### src/rtl/adder16_rr_sched_if.sv
// Requester/result bundle for the shared split-adder scheduler.
// master drives req/operands and sees gnt/results; slave is the scheduler.
interface adder16_rr_sched_if #(
  parameter int NREQ  = 4,
  parameter int WIDTH = 16,
  parameter int IDW   = 2
);
  logic [NREQ-1:0]       req;
  logic [NREQ*WIDTH-1:0] a_bus;
  logic [NREQ*WIDTH-1:0] b_bus;
  logic [NREQ-1:0]       cin;
  logic [NREQ-1:0]       gnt;
  logic                  res_valid;
  logic [IDW-1:0]        res_id;
  logic [WIDTH-1:0]      res_sum;
  logic                  res_cout;
  logic [1:0]            inflight;
  logic [NREQ-1:0]       pend_mask;

  modport master (
    output req, a_bus, b_bus, cin,
    input  gnt, res_valid, res_id, res_sum,
    input  res_cout, inflight, pend_mask
  );

  modport slave (
    input  req, a_bus, b_bus, cin,
    output gnt, res_valid, res_id, res_sum,
    output res_cout, inflight, pend_mask
  );
endinterface

### src/rtl/adder16_rr_sched.sv
// Round-robin shared two-stage split adder: low half then high half.
// Ports: clk, rst (sync, active-high), bus (slave: req/operands in, gnt/results out).
module adder16_rr_sched #(
  parameter int NREQ  = 4,
  parameter int WIDTH = 16,
  parameter int IDW   = 2
) (
  input logic               clk,
  input logic               rst,
  adder16_rr_sched_if.slave bus
);
  localparam int LO = WIDTH / 2;
  localparam int HI = WIDTH - LO;

  logic [IDW-1:0]   ptr_q, ptr_d;
  logic             v1_q, v1_d;
  logic             c1_q, c1_d;
  logic [LO-1:0]    s1_q, s1_d;
  logic [HI-1:0]    ah_q, ah_d;
  logic [HI-1:0]    bh_q, bh_d;
  logic [IDW-1:0]   id1_q, id1_d;
  logic             rv_q, rv_d;
  logic [IDW-1:0]   rid_q, rid_d;
  logic [WIDTH-1:0] rsum_q, rsum_d;
  logic             rcout_q, rcout_d;
  logic [1:0]       infl_q, infl_d;
  logic [NREQ-1:0]  pend_q, pend_d;

  logic             hit;
  logic [IDW-1:0]   g;
  logic [IDW:0]     idx;
  logic [NREQ-1:0]  gnt;
  logic [WIDTH-1:0] a_g, b_g;
  logic             cin_g;

  // Rotating search from ptr; idx is one bit wider so ptr+k
  // can be wrapped without a modulo.
  always_comb begin
    hit = 1'b0;
    g   = '0;
    idx = '0;
    for (int k = 0; k < NREQ; k++) begin
      idx = {1'b0, ptr_q} + (IDW+1)'(k);
      if (idx >= (IDW+1)'(NREQ)) idx = idx - (IDW+1)'(NREQ);
      if (!hit && bus.req[idx[IDW-1:0]]) begin
        hit = 1'b1;
        g   = idx[IDW-1:0];
      end
    end
    if (rst) hit = 1'b0;
  end

  always_comb begin
    gnt = '0;
    if (hit) gnt[g] = 1'b1;
  end

  assign a_g   = bus.a_bus[int'(g)*WIDTH +: WIDTH];
  assign b_g   = bus.b_bus[int'(g)*WIDTH +: WIDTH];
  assign cin_g = bus.cin[g];

  always_comb begin
    ptr_d   = ptr_q;
    v1_d    = hit;
    c1_d    = c1_q;
    s1_d    = s1_q;
    ah_d    = ah_q;
    bh_d    = bh_q;
    id1_d   = id1_q;
    rv_d    = v1_q;
    rid_d   = rid_q;
    rsum_d  = rsum_q;
    rcout_d = rcout_q;
    if (hit) begin
      ptr_d = (g == IDW'(NREQ-1)) ? '0 : g + IDW'(1);
      {c1_d, s1_d} = {1'b0, a_g[LO-1:0]}
                   + {1'b0, b_g[LO-1:0]}
                   + (LO+1)'(cin_g);
      ah_d  = a_g[WIDTH-1:LO];
      bh_d  = b_g[WIDTH-1:LO];
      id1_d = g;
    end
    if (v1_q) begin
      {rcout_d, rsum_d[WIDTH-1:LO]} = {1'b0, ah_q}
                                    + {1'b0, bh_q}
                                    + (HI+1)'(c1_q);
      rsum_d[LO-1:0] = s1_q;
      rid_d          = id1_q;
    end
    // An op counts from its grant edge until its strobe cycle ends,
    // so two ops from one requester keep its bit set throughout.
    infl_d = 2'(v1_d) + 2'(rv_d);
    pend_d = '0;
    if (v1_d) pend_d[id1_d] = 1'b1;
    if (rv_d) pend_d[id1_q] = 1'b1;
  end

  always_ff @(posedge clk) begin
    if (rst) begin
      ptr_q   <= '0;
      v1_q    <= 1'b0;
      c1_q    <= 1'b0;
      s1_q    <= '0;
      ah_q    <= '0;
      bh_q    <= '0;
      id1_q   <= '0;
      rv_q    <= 1'b0;
      rid_q   <= '0;
      rsum_q  <= '0;
      rcout_q <= 1'b0;
      infl_q  <= '0;
      pend_q  <= '0;
    end else begin
      ptr_q   <= ptr_d;
      v1_q    <= v1_d;
      c1_q    <= c1_d;
      s1_q    <= s1_d;
      ah_q    <= ah_d;
      bh_q    <= bh_d;
      id1_q   <= id1_d;
      rv_q    <= rv_d;
      rid_q   <= rid_d;
      rsum_q  <= rsum_d;
      rcout_q <= rcout_d;
      infl_q  <= infl_d;
      pend_q  <= pend_d;
    end
  end

  assign bus.gnt       = gnt;
  assign bus.res_valid = rv_q;
  assign bus.res_id    = rid_q;
  assign bus.res_sum   = rsum_q;
  assign bus.res_cout  = rcout_q;
  assign bus.inflight  = infl_q;
  assign bus.pend_mask = pend_q;
endmodule

### src/flat_wrapper.sv
// flat-port wrapper written by rule: the top's interface ports become plain ports
module adder16_rr_sched_flat 
#(
  parameter int NREQ  = 4,
  parameter int WIDTH = 16,
  parameter int IDW   = 2
)
  (clk, rst, bus_req, bus_a_bus, bus_b_bus, bus_cin, bus_gnt, bus_res_valid, bus_res_id, bus_res_sum, bus_res_cout, bus_inflight, bus_pend_mask);
  adder16_rr_sched_if #(.NREQ(NREQ), .WIDTH(WIDTH), .IDW(IDW)) bus_i ();
  input logic clk;
  input logic rst;
  input wire logic [$bits(bus_i.req)-1:0] bus_req;
  input wire logic [$bits(bus_i.a_bus)-1:0] bus_a_bus;
  input wire logic [$bits(bus_i.b_bus)-1:0] bus_b_bus;
  input wire logic [$bits(bus_i.cin)-1:0] bus_cin;
  output wire logic [$bits(bus_i.gnt)-1:0] bus_gnt;
  output wire logic [$bits(bus_i.res_valid)-1:0] bus_res_valid;
  output wire logic [$bits(bus_i.res_id)-1:0] bus_res_id;
  output wire logic [$bits(bus_i.res_sum)-1:0] bus_res_sum;
  output wire logic [$bits(bus_i.res_cout)-1:0] bus_res_cout;
  output wire logic [$bits(bus_i.inflight)-1:0] bus_inflight;
  output wire logic [$bits(bus_i.pend_mask)-1:0] bus_pend_mask;
  assign bus_i.req = bus_req;
  assign bus_i.a_bus = bus_a_bus;
  assign bus_i.b_bus = bus_b_bus;
  assign bus_i.cin = bus_cin;
  assign bus_gnt = bus_i.gnt;
  assign bus_res_valid = bus_i.res_valid;
  assign bus_res_id = bus_i.res_id;
  assign bus_res_sum = bus_i.res_sum;
  assign bus_res_cout = bus_i.res_cout;
  assign bus_inflight = bus_i.inflight;
  assign bus_pend_mask = bus_i.pend_mask;
  adder16_rr_sched #(.NREQ(NREQ), .WIDTH(WIDTH), .IDW(IDW)) u_core (.clk(clk), .rst(rst), .bus(bus_i));
endmodule
### config.mk
export PLATFORM = ihp-sg13g2
export DESIGN_NAME = adder16_rr_sched_flat
export DESIGN_NICKNAME = d
export VERILOG_FILES = /design/src/rtl/adder16_rr_sched_if.sv /design/src/rtl/adder16_rr_sched.sv /design/src/flat_wrapper.sv
export SDC_FILE = /design/constraint.sdc
export NUM_CORES = 1
export LEC_CHECK = 0
export ABC_AREA = 1
export BUFFER_PORTS_ARGS = -buffer_cell sg13g2_buf_2
export CAP_MARGIN = 20
export CORE_MARGIN = 20
export CORE_UTILIZATION = 51
export CTS_CLUSTER_SIZE = 4
export DETAILED_ROUTE_END_ITERATION = 16
export GPL_TIMING_DRIVEN = 0
export PLACE_DENSITY = 0.89
export SLEW_MARGIN = 20
export SYNTH_ARGS = -nofsm -noshare
export SYNTH_HDL_FRONTEND = slang
export SYNTH_SLANG_ARGS = --single-unit
### constraint.sdc
create_clock -name clk -period 2.99 [get_ports clk]
set_input_delay 0.1495 -clock clk [delete_from_list [all_inputs] [get_ports clk]]
set_output_delay 0.1495 -clock clk [all_outputs]
set_load 0.02 [all_outputs]
==> Word level (Yosys, flattened, before mapping) <==
Cells that the tools add are included.
{ "word_totals": {"output_inout_bits": 30, "in_bits": 138, "register_bits": 56, "elab_cells": 87} }
{ "op_classes": {"reduce_logical": 9, "addsub": 13, "shift": 2, "n_lt_le_gt_ge": 14, "n_eq_ne": 1, "n_mux": 34, "bitwise": 1} }
{ "ops": {"columns": ["operator", "count"], "rows": [
  ["indexed part select 64 x 7 -> 16 bit", 2],
  ["< comparator 2 x 3 -> 1 bit (second input constant)", 7],
  ["2-to-1 mux 2 bit", 10],
  ["adder 8 x 8 -> 9 bit", 2],
  ["adder 9 x 1 -> 9 bit", 2],
  ["2-to-1 mux 1 bit", 13],
  ["2-to-1 mux 4 bit", 3],
  ["binary-select mux 1 bit (select 2 bit)", 5],
  ["greater-or-equal comparator 3 bit (second input constant)", 3],
  ["subtractor 2 x 1 -> 2 bit (second input constant)", 4],
  ["adder 2 x 2 -> 3 bit (second input constant)", 2],
  ["demux 1 bit (select 2 bit)", 3],
  ["greater-or-equal comparator 2 x 1 -> 1 bit (second input constant)", 3],
  ["logical AND 1 bit", 6],
  ["bitwise OR 4 bit", 1],
  ["adder 2 x 1 -> 3 bit (second input constant)", 1],
  ["greater-or-equal comparator 2 x 3 -> 1 bit (second input constant)", 1],
  ["zero test 1 bit", 3],
  ["adder 1 x 1 -> 2 bit", 1],
  ["adder 2 x 1 -> 2 bit (second input constant)", 1],
  ["equality test 2 bit (second input constant)", 1]
]} }

==> Logic depth before layout (Yosys ltp) <==
{ "depth": {"word_depth": 23, "depth_mapped": 29, "ltp_nobuf": 29} }

==> Least setup slack after synthesis <==
No wires, ideal clock.
{ "synth_timing": {"kind": "register to register", "from": "reg u_core.ptr_q[0]", "to": "reg u_core.s1_q[7]", "n_path_buf": 3, "setup_slack_ns": 0.885, "synth_period_minus_slack_ns": 2.105, "stages_incl_launch_ff": 28, "t_required_ns": 2.872, "setup_time_ns": 0.118, "t_arrival_ns": 1.987, "cell_sequence": "dfrbpq_1 buf_8 xnor2_1 nor2_2 nor2_2 nand3_1 nand3_1 buf_8 nor2_2 buf_8 a22oi_1 nand2_2 xor2_1 nand2_2 nand2_2 nand2_2 nand2_2 nand2_2 nand2_2 nand2_2 nand2_2 nand2_2 nand2_2 nand2_2 nand2_2 nand2_1 nand3_1 nand2_1"} }
{ "synth_between": {"elab_chain_len": 17, "word_cells_on_any_way": 44, "classes_between": "add/sub (9); order compare (4); shift (2); mux (23); reduce/logical (6)"} }
{ "synth_lines": {"columns": ["item", "line_no", "rtl"], "rows": [
  ["start, declared", "adder16_rr_sched.sv:15", "logic [IDW-1:0] ptr_q, ptr_d;"],
  ["start signal, assigned", "adder16_rr_sched.sv:114", "ptr_q <= ptr_d;"],
  ["parallel branches: the longest is 17 deep, another holds adder 2 x 1 -> 3 bit", null, null],
  ["end signal, assigned", "adder16_rr_sched.sv:103", "s1_q <= '0;"],
  ["end signal, assigned", "adder16_rr_sched.sv:117", "s1_q <= s1_d;"],
  ["end, declared", "adder16_rr_sched.sv:18", "logic [LO-1:0] s1_q, s1_d;"]
]} }
Several ways; the timed one is not identified. The select of a mux whose other input is x is not followed.
A chain may end at the register's enable or synchronous reset.

==> Worst setup path in the final report <==
{ "layout_timing": {"from": "reg u_core.ptr_q[0]", "to": "out bus_gnt[0]"} }
{ "layout_between": {"elab_chain_len": 19, "word_cells_on_any_way": 44, "classes_between": "add/sub (7); order compare (6); mux (24); reduce/logical (7)"} }
{ "layout_lines": {"columns": ["item", "line_no", "rtl"], "rows": [
  ["parallel branches: the longest is 18 deep, another holds adder 2 x 1 -> 3 bit", null, null],
  ["2-to-1 mux 4 bit *", "adder16_rr_sched.sv:55", "if (hit) gnt[g] = 1'b1;"],
  ["end, declared", "flat_wrapper.sv:16", "output wire logic [$bits(bus_i.gnt)-1:0] bus_gnt;"]
]} }
Every way passes the cells marked *. The select of a mux whose other input is x is not followed.

==> results_dict.tcl <==
set metrics [dict create \
    dr.max_layer_used "Metal4" \
    grt_setup_unrepaired "no" \
    overflow 0 \
    cts_htree_levels 3 \
    tritoncts "built" \
    holdPathEnd "u_core.bh_q[6]$_SDFFE_PP0P_" \
    place_hpwl_um 16300 \
    slowest_delay_ps 230 \
    regToRegEndpoint "u_core.bh_q[4]$_SDFFE_PP0P_" \
    pin_count 168 \
    finalSetupViolCount 0 \
    cts_num_sinks 56 \
    port-buffer-count 167 \
    path_clk_slew_ps 50 \
    min_period_over_period_pct 91.5 \
    ys.warnings.count 1 \
    rr_startpoint "u_core.ptr_q[0]$_SDFFE_PP0P_" \
    die_height_um 156 \
    hp-class "primary input to flip-flop" \
    clk-insertion-delay-late_ps 240 \
    ctsHoldBuffers 0 \
    crit_path_start_kind "flip-flop" \
    grt_use_total_pct 10.5 \
    max_cap_viol_count 0 \
    via_per_inst 5.73 \
    layout-drive-gt1-share_pct 30.2 \
    status "finished, final reports clean" \
    synth_seq_cells 56 \
    wl_metal3_um 7390 \
    worstMarginPinSlew_ps 453 \
    syn-cell-area_um2 6890 \
    pre_cts_slack_ps -584 \
    hold_depth 3 \
    synthMuxAreaShare_pct 2.90 \
    metal2_length_um 10100 \
    final_util_pct 69.8 \
    core.rowCount 30 \
    cp_common_cell "buf_2" \
    nWellTaps 0 \
    drv_slew 0 \
    place.gp.congestion 0.590 \
    setup_ws_ps 253 \
    grt_pass1_vias 4321 \
    cts_made_buffers 9 \
    cp_num_buf_inv 12 \
    avgRoutedWirePerCell_um 25.0 \
    cp_data_required_time_ps 2840 \
    cp_max_fo 8 \
    slew-limit-headroom_pct 81.9 \
    cp_top_family "buffers and inverters" \
    via_count 4332 \
    crit_slowest_cell "dfrbpq_2" \
    coreArea_um2 13100 \
    end_kind "primary output" \
    path_cells "buf_8 -> buf_2 -> nand2_1 -> nand2_1 -> nor2_1 -> nor2_1 -> nand2_1 -> nand3_1 -> nand2_2 -> buf_8 -> buf_4 -> buf_8 -> buf_2 -> buf_2 -> buf_2 -> buf_2 -> buf_4 -> nand2_2 -> nor2_2 -> buf_2 -> buf_2" \
    drt_first_iter_violations 247 \
    ant_nets 0 \
    timing_hold_violations_final 0 \
    synthXorXnorAreaFrac_pct 5.06 \
    cp-startpoint "u_core.ptr_q[0]$_SDFFE_PP0P_" \
    grt_max_degree 9 \
    hold_path_startpoint "bus_b_bus[30]" \
    fin_skew_ps 9.32 \
    syn2layout_area_growth_pct 32.9 \
    synth_compound_area_share_pct 22.6 \
    reg2regPathDepth 22 \
    die-area_um2 24400 \
    synth_ff_type "dfrbpq_1" \
    diodes 0 \
    fmax_ghz 0.365 \
    drc 0 \
    wl_metal4_um 1390 \
    period_minus_slack_ps 2740 \
    synth.distinct_cells 30 \
    dr.pass1.iters 4 \
    die_x_um 156 \
    r2r_slack_ps 270 \
    antenna_found_initial 0 \
    layout_commonest_cell "buf_2" \
    clock_tree.root_cell "buf_4" \
    syn_inst 499 \
    drv_fanout 0 \
    routed_wl_um 18900 \
    fin_nets 896 \
    grt_pass1_wl_um 28800 \
    fin_tns_setup_ps 0 \
    avgSynthCellArea_um2 13.8 \
    synth_comb_area_leader "compound AO/OA/AOI/OAI gates" \
    cts.path.max_buffers 2 \
    yosysSeqAreaShare_pct 39.8 \
    criticalPathCategory "flip-flop to primary output" \
    yosys.area_share.simple_pct 20.6 \
    layout_common_cells "175 x buf_2, 65 x o21ai_1, 61 x nand2_1, 56 x tiehi, 55 x dfrbpq_1" \
    cp_data_arrival_time_ps 2590 \
    start_util_pct 52.5 \
]
[worst min-delay path: stages]
cell and delay [ps]:
buf_2 60, a22oi_1 70, a21oi_1 60
[cells in the mapped netlist, types with 2 or more instances]
cell type	n	area share (%)
nor2_2	5	0.79
buf_1	15	1.6
buf_8	7	2.4
xor2_1	14	2.9
or2_1	5	0.66
mux2_1	11	2.9
dfrbpq_1	56	40
inv_4	2	0.32
inv_1	50	4.0
nor3_1	4	0.53
buf_2	3	0.40
nand2_1	62	6.5
nand2_2	20	3.2
o21ai_1	65	8.6
nor2b_1	4	0.53
nor2b_2	2	0.37
a21oi_1	52	6.8
a22oi_1	30	4.7
nor2_1	41	4.3
nand3_1	13	1.7
nand2b_1	10	1.3
a221oi_1	11	2.3
xnor2_1	10	2.1
[stage by stage]
step | cell area [um2] | hold slack (ps) | instances
floorplan | 7290 | 248 | 554
global placement | 8810 | 278 | 721
CTS | 9150 | 117 | 756
finish | 9160 | 131 | 756
detailed placement | 8990 | 287 | 746
global route | 9160 | 114 | 756
[cell type report]
| type | instances | area (um2) |
|---|---|---|
| clock buffer | 9 | 131 |
| inverter | 52 | 294 |
| fill | 667 | 3960 |
| multi-input combinational | 364 | 3540 |
| buffer | 26 | 316 |
| sequential | 56 | 2750 |
| tie | 56 | 406 |
| timing repair buffer | 193 | 1730 |
[timing repair]
action | 4_1_cts | 5_1_grt
endpoints found under the setup margin | 23 | 16
hold endpoints to repair | 0 | 0
pin swaps | 1 | 0
setup buffers | 1 | 0
resized for setup | 8 | 4
[how the worst max path moves through the flow]
stage	slack (ps)	depth (start not counted)	endpoint
2_1_floorplan	890	27	u_core.s1_q[7]$_SDFFE_PP0P_
3_3_place_gp	660	16	u_core.bh_q[4]$_SDFFE_PP0P_
3_5_place_dp	-580	22	u_core.bh_q[4]$_SDFFE_PP0P_
4_1_cts	8	21	u_core.bh_q[4]$_SDFFE_PP0P_
5_1_grt	20	31	u_core.s1_q[7]$_SDFFE_PP0P_
6_report	250	21	bus_gnt[0]
[per-layer routing]
metal	GRT usage, %	up-vias
Metal5	0	-
Metal4	0.933	0
Metal3	14.8	238
Metal2	28.3	1909
Metal1	-	2185
[sequential cells by signal (all words and copies together) (netlist names)]
signal	count
u_core.bus.pend_mask	4
u_core.bus.inflight	2
u_core.ah_q	8
u_core.bus.res_id	2
u_core.bh_q	8
u_core.id1_q	2
u_core.bus.res_valid	1
u_core.s1_q	8
u_core.c1_q	1
u_core.bus.res_cout	1
u_core.rv_d	1
u_core.ptr_q	2
u_core.bus.res_sum	16
[kinds of logic after synthesis]
family / after synthesis
mux: 11
simple gates: 170
compound gates: 159
xor+xnor: 24
other cells: 1
flops: 56
buf+inv: 78
Power is not shown: default switching activity piles up to over one toggle a cycle in this logic, so the estimate is an artifact.
